===== src/rtl/encoder_speed_if.sv =====
// Period-in / speed-out bundle between the encoder period reader and the control/display logic.
interface encoder_speed_if #(
    parameter int PERIOD_W = 32,
    parameter int SPEED_W  = 16
);
    logic [PERIOD_W-1:0] period;
    logic                period_valid;
    logic [SPEED_W-1:0]  speed;
    logic                speed_valid;
    logic                busy;
    logic                stalled;
    logic                overrun;

    modport master (
        output period, period_valid,
        input  speed, speed_valid, busy, stalled, overrun
    );
    modport slave (
        input  period, period_valid,
        output speed, speed_valid, busy, stalled, overrun
    );
endinterface


===== src/rtl/encoder_speed.sv =====
// Period-to-speed converter: speed = SCALE / period through a bit-serial restoring divider, with a
// one-deep pending buffer and a stall timeout. Macro ENC_SPEED_AVG_EN divides by a 4-sample average.
module encoder_speed #(
    parameter int PERIOD_W     = 32,
    parameter int SPEED_W      = 16,
    parameter int SCALE        = 50_000_000,
    parameter int STALL_CYCLES = 50_000_000
) (
    input  logic           clk,
    input  logic           reset,
    encoder_speed_if.slave bus
);
    localparam int CNT_W   = $clog2(PERIOD_W);
    localparam int STALL_W = $clog2(STALL_CYCLES + 1);
    localparam logic [CNT_W-1:0]    LAST_BIT  = CNT_W'(PERIOD_W - 1);
    localparam logic [STALL_W-1:0]  STALL_MAX = STALL_W'(STALL_CYCLES);
    localparam logic [STALL_W-1:0]  STALL_PRE = STALL_W'(STALL_CYCLES - 1);
    localparam logic [PERIOD_W-1:0] SCALE_V   = PERIOD_W'(SCALE);
    localparam logic [PERIOD_W-1:0] SPEED_MAX = PERIOD_W'({SPEED_W{1'b1}});

    typedef enum logic [1:0] {S_IDLE, S_DIV, S_DONE} state_t;

    state_t              state_q, state_d;
    logic [PERIOD_W-1:0] rem_q, rem_d;
    logic [PERIOD_W-1:0] dvd_q, dvd_d;
    logic [PERIOD_W-1:0] divisor_q, divisor_d;
    logic [CNT_W-1:0]    bit_cnt_q, bit_cnt_d;
    logic                pend_full_q, pend_full_d;
    logic [PERIOD_W-1:0] pend_q, pend_d;
    logic [SPEED_W-1:0]  speed_q, speed_d;
    logic                speed_valid_q, speed_valid_d;
    logic                busy_q, busy_d;
    logic                stalled_q, stalled_d;
    logic                overrun_q, overrun_d;
    logic [STALL_W-1:0]  stall_cnt_q, stall_cnt_d;

    logic [PERIOD_W-1:0] sample;
    logic [PERIOD_W-1:0] divisor_load;
    logic [PERIOD_W:0]   rem_shift;
    logic                q_bit;

    // A fresh strobe beats a buffered sample: the newest measurement is the one worth converting.
    assign sample = bus.period_valid ? bus.period : pend_q;

`ifdef ENC_SPEED_AVG_EN
    logic [PERIOD_W-1:0] win_q [4];
    logic [PERIOD_W-1:0] win_d [4];
    logic                win_fresh_q, win_fresh_d;
    logic                take_en;
    logic [PERIOD_W+1:0] win_sum;

    assign take_en = (state_q == S_IDLE) && (bus.period_valid || pend_full_q);

    for (genvar gi = 0; gi < 4; gi++) begin : g_win
        if (gi == 0) begin : g_head
            assign win_d[gi] = sample;
        end else begin : g_tail
            assign win_d[gi] = win_fresh_q ? sample : win_q[gi-1];
        end
    end

    assign win_sum = {2'b00, win_d[0]} + {2'b00, win_d[1]} + {2'b00, win_d[2]} + {2'b00, win_d[3]};
    assign divisor_load = PERIOD_W'(win_sum >> 2);
    // A stall is the only cycle where stalled rises; after it the window must be refilled from scratch.
    assign win_fresh_d = (stalled_d && !stalled_q) ? 1'b1 : (take_en ? 1'b0 : win_fresh_q);

    always_ff @(posedge clk) begin
        if (reset) begin
            win_fresh_q <= 1'b1;
            for (int i = 0; i < 4; i++) win_q[i] <= '0;
        end else begin
            win_fresh_q <= win_fresh_d;
            if (take_en) win_q <= win_d;
        end
    end
`else
    assign divisor_load = sample;
`endif

    always_comb begin
        state_d       = state_q;
        rem_d         = rem_q;
        dvd_d         = dvd_q;
        divisor_d     = divisor_q;
        bit_cnt_d     = bit_cnt_q;
        pend_full_d   = pend_full_q;
        pend_d        = pend_q;
        speed_d       = speed_q;
        speed_valid_d = 1'b0;
        stalled_d     = stalled_q;
        overrun_d     = overrun_q;
        stall_cnt_d   = stall_cnt_q;
        rem_shift     = {rem_q, dvd_q[PERIOD_W-1]};
        q_bit         = 1'b0;

        if (bus.period_valid) begin
            stall_cnt_d = '0;
            stalled_d   = 1'b0;
        end else if (stall_cnt_q != STALL_MAX) begin
            stall_cnt_d = stall_cnt_q + STALL_W'(1);
            if (stall_cnt_q == STALL_PRE) begin
                stalled_d     = 1'b1;
                speed_d       = '0;
                speed_valid_d = 1'b1;
            end
        end

        case (state_q)
            S_IDLE: begin
                if (bus.period_valid || pend_full_q) begin
                    pend_full_d = 1'b0;
                    // The buffered sample is discarded unserved, which counts as an overrun.
                    if (bus.period_valid && pend_full_q) overrun_d = 1'b1;
                    if (divisor_load == '0) begin
                        dvd_d   = '1;
                        state_d = S_DONE;
                    end else begin
                        rem_d     = '0;
                        dvd_d     = SCALE_V;
                        divisor_d = divisor_load;
                        bit_cnt_d = '0;
                        state_d   = S_DIV;
                    end
                end
            end
            S_DIV: begin
                q_bit = (rem_shift >= {1'b0, divisor_q});
                rem_d = q_bit ? (rem_shift[PERIOD_W-1:0] - divisor_q) : rem_shift[PERIOD_W-1:0];
                dvd_d = {dvd_q[PERIOD_W-2:0], q_bit};
                if (bit_cnt_q == LAST_BIT) state_d = S_DONE;
                else bit_cnt_d = bit_cnt_q + CNT_W'(1);
            end
            S_DONE: begin
                speed_d       = (dvd_q > SPEED_MAX) ? '1 : dvd_q[SPEED_W-1:0];
                speed_valid_d = 1'b1;
                state_d       = S_IDLE;
            end
            default: state_d = S_IDLE;
        endcase

        if (state_q != S_IDLE && bus.period_valid) begin
            if (pend_full_q) overrun_d = 1'b1;
            pend_full_d = 1'b1;
            pend_d      = bus.period;
        end

        busy_d = (state_d != S_IDLE);
    end

    always_ff @(posedge clk) begin
        if (reset) begin
            state_q       <= S_IDLE;
            rem_q         <= '0;
            dvd_q         <= '0;
            divisor_q     <= '0;
            bit_cnt_q     <= '0;
            pend_full_q   <= 1'b0;
            pend_q        <= '0;
            speed_q       <= '0;
            speed_valid_q <= 1'b0;
            busy_q        <= 1'b0;
            stalled_q     <= 1'b0;
            overrun_q     <= 1'b0;
            stall_cnt_q   <= '0;
        end else begin
            state_q       <= state_d;
            rem_q         <= rem_d;
            dvd_q         <= dvd_d;
            divisor_q     <= divisor_d;
            bit_cnt_q     <= bit_cnt_d;
            pend_full_q   <= pend_full_d;
            pend_q        <= pend_d;
            speed_q       <= speed_d;
            speed_valid_q <= speed_valid_d;
            busy_q        <= busy_d;
            stalled_q     <= stalled_d;
            overrun_q     <= overrun_d;
            stall_cnt_q   <= stall_cnt_d;
        end
    end

    assign bus.speed       = speed_q;
    assign bus.speed_valid = speed_valid_q;
    assign bus.busy        = busy_q;
    assign bus.stalled     = stalled_q;
    assign bus.overrun     = overrun_q;
endmodule


===== src/flat_wrapper.sv =====
// flat-port wrapper written by rule: the top's interface ports become plain ports
module encoder_speed_flat 
#(
    parameter int PERIOD_W     = 32,
    parameter int SPEED_W      = 16,
    parameter int SCALE        = 50_000_000,
    parameter int STALL_CYCLES = 50_000_000
)
  (clk, reset, bus_period, bus_period_valid, bus_speed, bus_speed_valid, bus_busy, bus_stalled, bus_overrun);
  encoder_speed_if #(.PERIOD_W(PERIOD_W), .SPEED_W(SPEED_W)) bus_i ();
  input  logic clk;
  input  logic reset;
  input wire logic [$bits(bus_i.period)-1:0] bus_period;
  input wire logic [$bits(bus_i.period_valid)-1:0] bus_period_valid;
  output wire logic [$bits(bus_i.speed)-1:0] bus_speed;
  output wire logic [$bits(bus_i.speed_valid)-1:0] bus_speed_valid;
  output wire logic [$bits(bus_i.busy)-1:0] bus_busy;
  output wire logic [$bits(bus_i.stalled)-1:0] bus_stalled;
  output wire logic [$bits(bus_i.overrun)-1:0] bus_overrun;
  assign bus_i.period = bus_period;
  assign bus_i.period_valid = bus_period_valid;
  assign bus_speed = bus_i.speed;
  assign bus_speed_valid = bus_i.speed_valid;
  assign bus_busy = bus_i.busy;
  assign bus_stalled = bus_i.stalled;
  assign bus_overrun = bus_i.overrun;
  encoder_speed #(.PERIOD_W(PERIOD_W), .SPEED_W(SPEED_W), .SCALE(SCALE), .STALL_CYCLES(STALL_CYCLES)) u_core (.clk(clk), .reset(reset), .bus(bus_i));
endmodule

===== config.mk =====
export PLATFORM = ihp-sg13g2
export DESIGN_NAME = encoder_speed_flat
export DESIGN_NICKNAME = d
export VERILOG_FILES = /design/src/rtl/encoder_speed_if.sv /design/src/rtl/encoder_speed.sv /design/src/flat_wrapper.sv
export SDC_FILE = /design/constraint.sdc
export NUM_CORES = 1
export LEC_CHECK = 0
export ABC_AREA = 1
export BUFFER_PORTS_ARGS = -buffer_cell sg13g2_buf_2
export CAP_MARGIN = 25
export CORE_ASPECT_RATIO = 1.4
export CORE_UTILIZATION = 30
export CTS_CLUSTER_DIAMETER = 50
export DETAILED_ROUTE_END_ITERATION = 10
export PLACE_DENSITY = 0.43
export SLEW_MARGIN = 20
export SYNTH_ARGS = -nofsm -noshare
export SYNTH_HDL_FRONTEND = slang
export SYNTH_SLANG_ARGS = --single-unit

===== constraint.sdc =====
create_clock -name clk -period 4.5 [get_ports clk]
set_input_delay 0.9 -clock clk [delete_from_list [all_inputs] [get_ports clk]]
set_output_delay 0.9 -clock clk [all_outputs]
set_load 0.01 [all_outputs]

==> results of run 1 <==
[area by class of cell]
| cell class | instances | area, um^2 |
|---|---|---|
| clock buffer | 49 | 2223 |
| fill | 3844 | 37230 |
| multi-input combinational | 837 | 7615 |
| inverter | 146 | 802.0 |
| sequential | 182 | 8916 |
| timing repair buffer | 142 | 1136 |
| tie | 182 | 1321 |
| clock inverter | 10 | 54.43 |
[worst min-delay path by stage]
stage	startpoint	end	slack, ps	cells after the start
after global routing	u_core.stall_cnt_q[0]	u_core.stall_cnt_q[0]	300	1
after floorplan	u_core.stall_cnt_q[0]	u_core.stall_cnt_q[0]	260	1
after CTS	u_core.stall_cnt_q[0]	u_core.stall_cnt_q[0]	290	1
final	u_core.stall_cnt_q[0]	u_core.stall_cnt_q[0]	280	1
after detailed placement	u_core.stall_cnt_q[0]	u_core.stall_cnt_q[0]	280	1
after global placement	u_core.stall_cnt_q[0]	u_core.stall_cnt_q[0]	280	1
[per-stage QoR]
| step | power (mW) | std cells |
|---|---|---|
| after floorplan | 2.977 | 1417 |
| after global placement | 3.075 | 1489 |
| after detailed placement | 3.074 | 1489 |
| after CTS | 5.306 | 1548 |
| after global routing | 5.477 | 1548 |
| final | 5.249 | 1548 |
[kinds of logic after synthesis]
family,count (synthesis)
AOI/OAI and AO/OA,370
xor gates and xnor gates,31
buffers and inverters,216
other,1
and+or+nand+nor,436
DFF,182
[routing by layer]
layer   track usage  part of all wire
Metal2       0.1540              0.58
Metal3      0.08770              0.40
Metal4            0             0.017
Metal5            0                 0
[state kept, by name, summed over array words and instances, names as in the netlist]
| name | cells |
|---|---|
| u_core.pend_q | 32 |
| u_core.stall_cnt_q | 26 |
| u_core.pend_full_q | 1 |
| u_core.bus.stalled | 1 |
| u_core.bus.speed_valid | 1 |
| u_core.bus.speed | 16 |
| u_core.state_q | 2 |
| u_core.bus.busy | 1 |
| u_core.dvd_q | 32 |
| u_core.divisor_q | 32 |
| u_core.bit_cnt_q | 5 |
| u_core.bus.overrun | 1 |
| u_core.rem_q | 32 |
[power groups by stage]
stage                     Clock, mW  Combinational, mW  Sequential [mW]
after floorplan                   0              0.608             2.37
after global placement            0              0.689             2.39
after detailed placement          0              0.688             2.39
after CTS                      2.24              0.690             2.37
after global routing           2.32              0.782             2.38
final                          2.20              0.681             2.37
[Yosys cell counts]
cell / number
dfrbpq_1: 182
a21oi_1: 166
nand2_1: 154
o21ai_1: 150
inv_1: 144
nor2_1: 130
buf_1: 58
a21oi_2: 30
nand2_2: 30
nor3_1: 30
xnor2_1: 21
nand3_1: 20
nor2b_1: 19
nand2b_1: 15
nor4_1: 12
a22oi_1: 10
xor2_1: 10
a21o_1: 8
nand4_1: 8
a221oi_1: 6
and2_1: 6
nor2_2: 6
buf_8: 4
buf_2: 3
buf_4: 3
nor2b_2: 3
buf_16: 2
nand3b_1: 2
inv_2: 1
inv_4: 1
nand2b_2: 1
tiehi: 1
==> impl_metrics.csv, run 1 <==
group,metric,value,unit
setup_path,regToRegSetupSlack,1200,ps
setup_path,timing.critical_path.from,"bus_period_valid",
timing,slew-limit-headroom,0.8199,
setup_path,critical_path_capture_point,"u_core.rem_q[0]",
timing,final_hold_viol_count,0,
timing,setup_viol_count_final,0,
detailed_routing,metal2_length,19.62,mm
finish,layout_common_cells,"182 x dfrbpq_1, 182 x tiehi, 166 x a21oi_1",
setup_path,worst-path-buf-inv,6,
clocking,inserted_clock_buffers,49,
detailed_routing,vias_per_cell,5.362,
global_routing,grt_overflow_total,0,
floorplanning,placement_rows,76,
floorplanning,floorplan.io_pins,55,
pwr,power_frac_clock,0.419,
finish,num_antenna_cells,0,
setup_path,criticalPathCategory,"in -> reg",
finish,stdcell_area,22070,um^2
detailed_routing,dr.first_iter.drc_count,347,
global_routing,grt_pass1_wl,54.16,mm
detailed_routing,metal4_routed_length,575,um
synthesis,synth_mux_area_frac,0,
clocking,worst_skew_pair.late_latency,300,ps
timing,fmax,302.2,MHz
pwr,cell_internal_pwr,4.147,mW
clocking,tritoncts,"done",
detailed_routing,detail-route-antenna-nets,0,
clocking,cts.sinks,182,
placement,port-buffer-count,54,
finish,num-nets-final,1575,
pwr,peakVddDrop,2.699,mV
timing,grt_setup_unrepaired,"false",
pwr,power_frac_seq,0.451,
detailed_routing,route.final.wire_length,33.67,mm
finish,drive_gt1_frac,0.1156,
synthesis,synth_xor_area_frac,0.02498,
floorplanning,fp.coreArea,59290,um^2
detailed_routing,number_of_optimization_iterations_in_the_first_detailed_route_pass,6,
synthesis,yosys.area.top_type,"dfrbpq_1",
placement,gp_congestion,0.4806,
setup_path,path_max_fanout,8,
timing,fin_hold_ws,283.4,ps
setup_path,timing.rr.start,"u_core.dvd_q[31]",
global_routing,via_count_of_the_first_global_routing_pass,8543,
global_routing,gr-usage-all-layers,0.05890,
clocking,cts_max_path_buffers,3,
clocking,hold_buffers,0,
synthesis,netlist_instances,1236,
floorplanning,die_y,325.0,um
pwr,power_density,237.9,nW/um^2
pwr,pwr-share-comb,0.130,
synthesis,ys_seq_elements,182,
status,status,"finished, violations left",
setup_path,critical_path_arrival,3470,ps
detailed_routing,wl_metal3,13.47,mm
placement,detailed_place_hpwl,26.75,mm
min_path,worstHoldPathType,"reg -> reg",
setup_path,path_cells,"buf_2 -> buf_2 -> buf_1 -> buf_1 -> o21ai_1 -> nand4_1 -> nor4_1 -> nand4_1 -> a21oi_1 -> buf_2 -> buf_1 -> nand2_1 -> a21oi_1",
detailed_routing,route.vias.total,8301,
clocking,clk_transition_reported_paths,20,ps
status,violated_checks,"fanout limit",
synthesis,synth_area_leaders,"dfrbpq_1 49%, a21oi_1 8.4%, o21ai_1 7.6%, nand2_1 6.2%, nor2_1 5.2%",
timing,setup_ws,1191,ps
setup_path,cell_depth_of_the_worst_flop_to_flop_path,35,
clocking,count_of_h_tree_levels_built_during_cts,5,
setup_path,cp_data_required_time,4660,ps
timing,min_period_over_period,0.7352,
detailed_routing,detail_route.wl_per_cell,21.75,um
global_routing,antenna_found_initial,0,
clocking,post-cts-setup-buffers,0,
floorplanning,start_util,0.3039,
timing,worst-slew-pin-transition,451.7,ps
finish,utilization,0.3722,
floorplanning,die_area,78680,um^2
synthesis,main_combinational_cell_family_by_area_after_synthesis,"compound AO/OA/AOI/OAI gates",
timing,drv_fanout,1,
setup_path,kind_of_cell_adding_the_most_delay_to_the_critical_path,"simple AND/OR/NAND/NOR gates",
setup_path,start_kind,"input pin",
timing,finalClockSkew,10.21,ps
timing,setup_total_negative_slack,0,ps
timing,finalWorstPathRequiredPeriod,3309,ps
timing,final_max_tran_viols,0,
placement,dp_slack,927.7,ps
finish,areaGrowthSynthToFinish,22.48,%
synthesis,count_of_cell_types_in_the_netlist,32,
setup_path,crit_cells,13,
setup_path,slowest_stage,"nor4_1",
synthesis,yosys.area_share.simple,0.1979,
placement,placed_area,19790,um^2
synthesis,synth.yosys.seq_area_share,0.4949,
global_routing,grt_max_degree,17,
detailed_routing,post-route-drc-count,0,
floorplanning,die-width,242.1,um
floorplanning,taps,0,
pwr,total_leakage_power,2426,nW
setup_path,critical_path.endpoint_type,"register",
setup_path,rr_endpoint,"u_core.rem_q[22]",
synthesis,syn-cell-area,18020,um^2
synthesis,synth_top_area_share,0.4949,
synthesis,avgSynthCellArea,14.58,um^2
synthesis,ys_warn_count,1,
clocking,clockRootBuffer,"buf_16",
setup_path,cpPeakStageDelay,440,ps
clocking,ctsResizeCount,0,
pwr,switching_share,0.2095,
pwr,switching_power,1.100,mW
job,maxCapViolations,0,
synthesis,share_of_the_synthesized_area_in_compound_gates_ao_oa_aoi_oai,0.1998,
Power figures use the tool's default switching activity.
==> run 2: changes to the inputs <==
==> constraint.sdc (replaced) <==
create_clock -name clk -period 3.3 [get_ports clk]
set_input_delay 0.66 -clock clk [delete_from_list [all_inputs] [get_ports clk]]
set_output_delay 0.66 -clock clk [all_outputs]
set_load 0.01 [all_outputs]
==> impl_metrics.csv, run 2 (synthesis results as in run 1) <==
group,metric,value,unit
status,status,"finished, violations left",
status,violated_checks,"fanout limit",
placement,gp_congestion,0.4798,
timing,fmax,341.1,MHz
timing,setup_viol_count_final,0,
finish,num_antenna_cells,0,
clocking,cts_max_path_buffers,3,
timing,final_max_tran_viols,0,
setup_path,critical_path_arrival,3100,ps
detailed_routing,route.final.wire_length,34.76,mm
pwr,power.total,7.223,mW
clocking,worst_skew_pair.late_latency,300,ps
global_routing,grt_max_degree,17,
detailed_routing,wl_metal3,13.55,mm
setup_path,start_kind,"register",
floorplanning,placement_rows,76,
setup_path,critical_path.endpoint_type,"register",
detailed_routing,metal4_routed_length,907,um
global_routing,grt_pass1_wl,54.91,mm
job,maxCapViolations,0,
detailed_routing,post-route-drc-count,0,
timing,worst-slew-pin-transition,350.9,ps
timing,setup_ws,368.4,ps
setup_path,path_max_fanout,8,
floorplanning,floorplan.io_pins,55,
global_routing,grt_overflow_total,0,
timing,grt_setup_unrepaired,"true",
pwr,total_leakage_power,2413,nW
timing,drv_fanout,1,
floorplanning,die_y,325.0,um
setup_path,path_common_cell,"nand2_2",
placement,port-buffer-count,54,
placement,dp_slack,132.2,ps
clocking,clockRootBuffer,"buf_16",
clocking,count_of_h_tree_levels_built_during_cts,5,
finish,filler_cell_count,3892,
floorplanning,start_util,0.3039,
setup_path,criticalPathCategory,"reg -> reg",
detailed_routing,number_of_optimization_iterations_in_the_first_detailed_route_pass,4,
timing,finalWorstPathRequiredPeriod,2932,ps
floorplanning,die_area,78680,um^2
finish,stdcell_area,22210,um^2
finish,mostFrequentLayoutCell,"tiehi",
setup_path,cp_data_required_time,3470,ps
detailed_routing,route.vias.total,8366,
timing,finalClockSkew,3.959,ps
finish,drive_gt1_frac,0.1199,
floorplanning,die-width,242.1,um
setup_path,cpPeakStageDelay,220,ps
clocking,tritoncts,"done",
min_path,worstHoldPathType,"reg -> reg",
pwr,power_density,325.2,nW/um^2
clocking,cts.sinks,182,
floorplanning,taps,0,
global_routing,antenna_found_initial,0,
global_routing,gr-usage-all-layers,0.06020,
timing,min_period_over_period,0.8884,
global_routing,via_count_of_the_first_global_routing_pass,8441,
timing,fin_hold_ws,283.1,ps
placement,detailed_place_hpwl,27.27,mm
setup_path,slowest_stage,"dfrbpq_2",
detailed_routing,detail-route-antenna-nets,0,
setup_path,kind_of_cell_adding_the_most_delay_to_the_critical_path,"simple AND/OR/NAND/NOR gates",
timing,final_hold_viol_count,0,
floorplanning,fp.coreArea,59290,um^2
clocking,inserted_clock_buffers,49,
placement,placed_area,19860,um^2
timing,slew-limit-headroom,0.8600,
finish,num-nets-final,1587,
setup_path,regToRegSetupSlack,370,ps
detailed_routing,vias_per_cell,5.363,
timing,setup_total_negative_slack,0,ps
finish,layout_common_cells,"182 x tiehi, 181 x dfrbpq_1, 166 x a21oi_1",
setup_path,worst-path-buf-inv,2,
detailed_routing,metal2_length,20.30,mm
detailed_routing,dr.first_iter.drc_count,302,
pwr,peakVddDrop,4.840,mV
clocking,clk_transition_reported_paths,20,ps
detailed_routing,detail_route.wl_per_cell,22.28,um
finish,areaGrowthSynthToFinish,23.27,%
==> run 2: cell count changes in the layout (fill, tap and decap cells not counted) <==
cell      delta
buf_1        +5
buf_4        +5
buf_2        +1
buf_8        +1
dfrbpq_1     -1
dfrbpq_2     +1
==> run 2: per-stage QoR <==
stage	std cells	utilization
after detailed placement	1497	0.3350
after CTS	1556	0.3734
after floorplan	1417	-
after global placement	1497	0.3350
final	1560	0.3746
after global routing	1560	0.3746
==> run 2: area by class of cell <==
cell class,count,area (um^2),area share
Timing Repair Buffer,154,1277,0.05751
Inverter,146,802.0,0.03611
Clock buffer,49,2223,0.1001
Multi-Input combinational cell,837,7615,0.3429
Tie cell,182,1321,0.05947
Sequential cell,182,8918,0.4015
Clock inverter,10,54.43,0.002451
==> run 2: metal layers <==
layer | up-vias | part of all wire | global-route usage
Metal1 | 4660 | - | -
Metal2 | 3615 | 0.58 | 0.1620
Metal3 | 91 | 0.39 | 0.08592
Metal4 | 0 | 0.026 | 0
Metal5 | - | 0 | 0
==> run 2: report_power, final <==
part	internal [mW]	switching, mW
Clock	2.16	0.850
Combinational	0.367	0.615
Sequential	3.17	0.0608
Total	5.70	1.53
==> run 2: final timing paths <==
kind                          from                    end  depth (start not counted)
max reg2reg       u_core.dvd_q[31]        u_core.rem_q[8]                         34
min reg2reg  u_core.stall_cnt_q[0]  u_core.stall_cnt_q[0]                          1
max               u_core.dvd_q[31]        u_core.rem_q[8]                         34
min          u_core.stall_cnt_q[0]  u_core.stall_cnt_q[0]                          1
==> run 2: repair_timing <==
item / CTS / global route
setup endpoints to repair: 0 / 32
gates resized for setup: 0 / 13
setup buffers: 0 / 4
hold buffers: 0 / 0
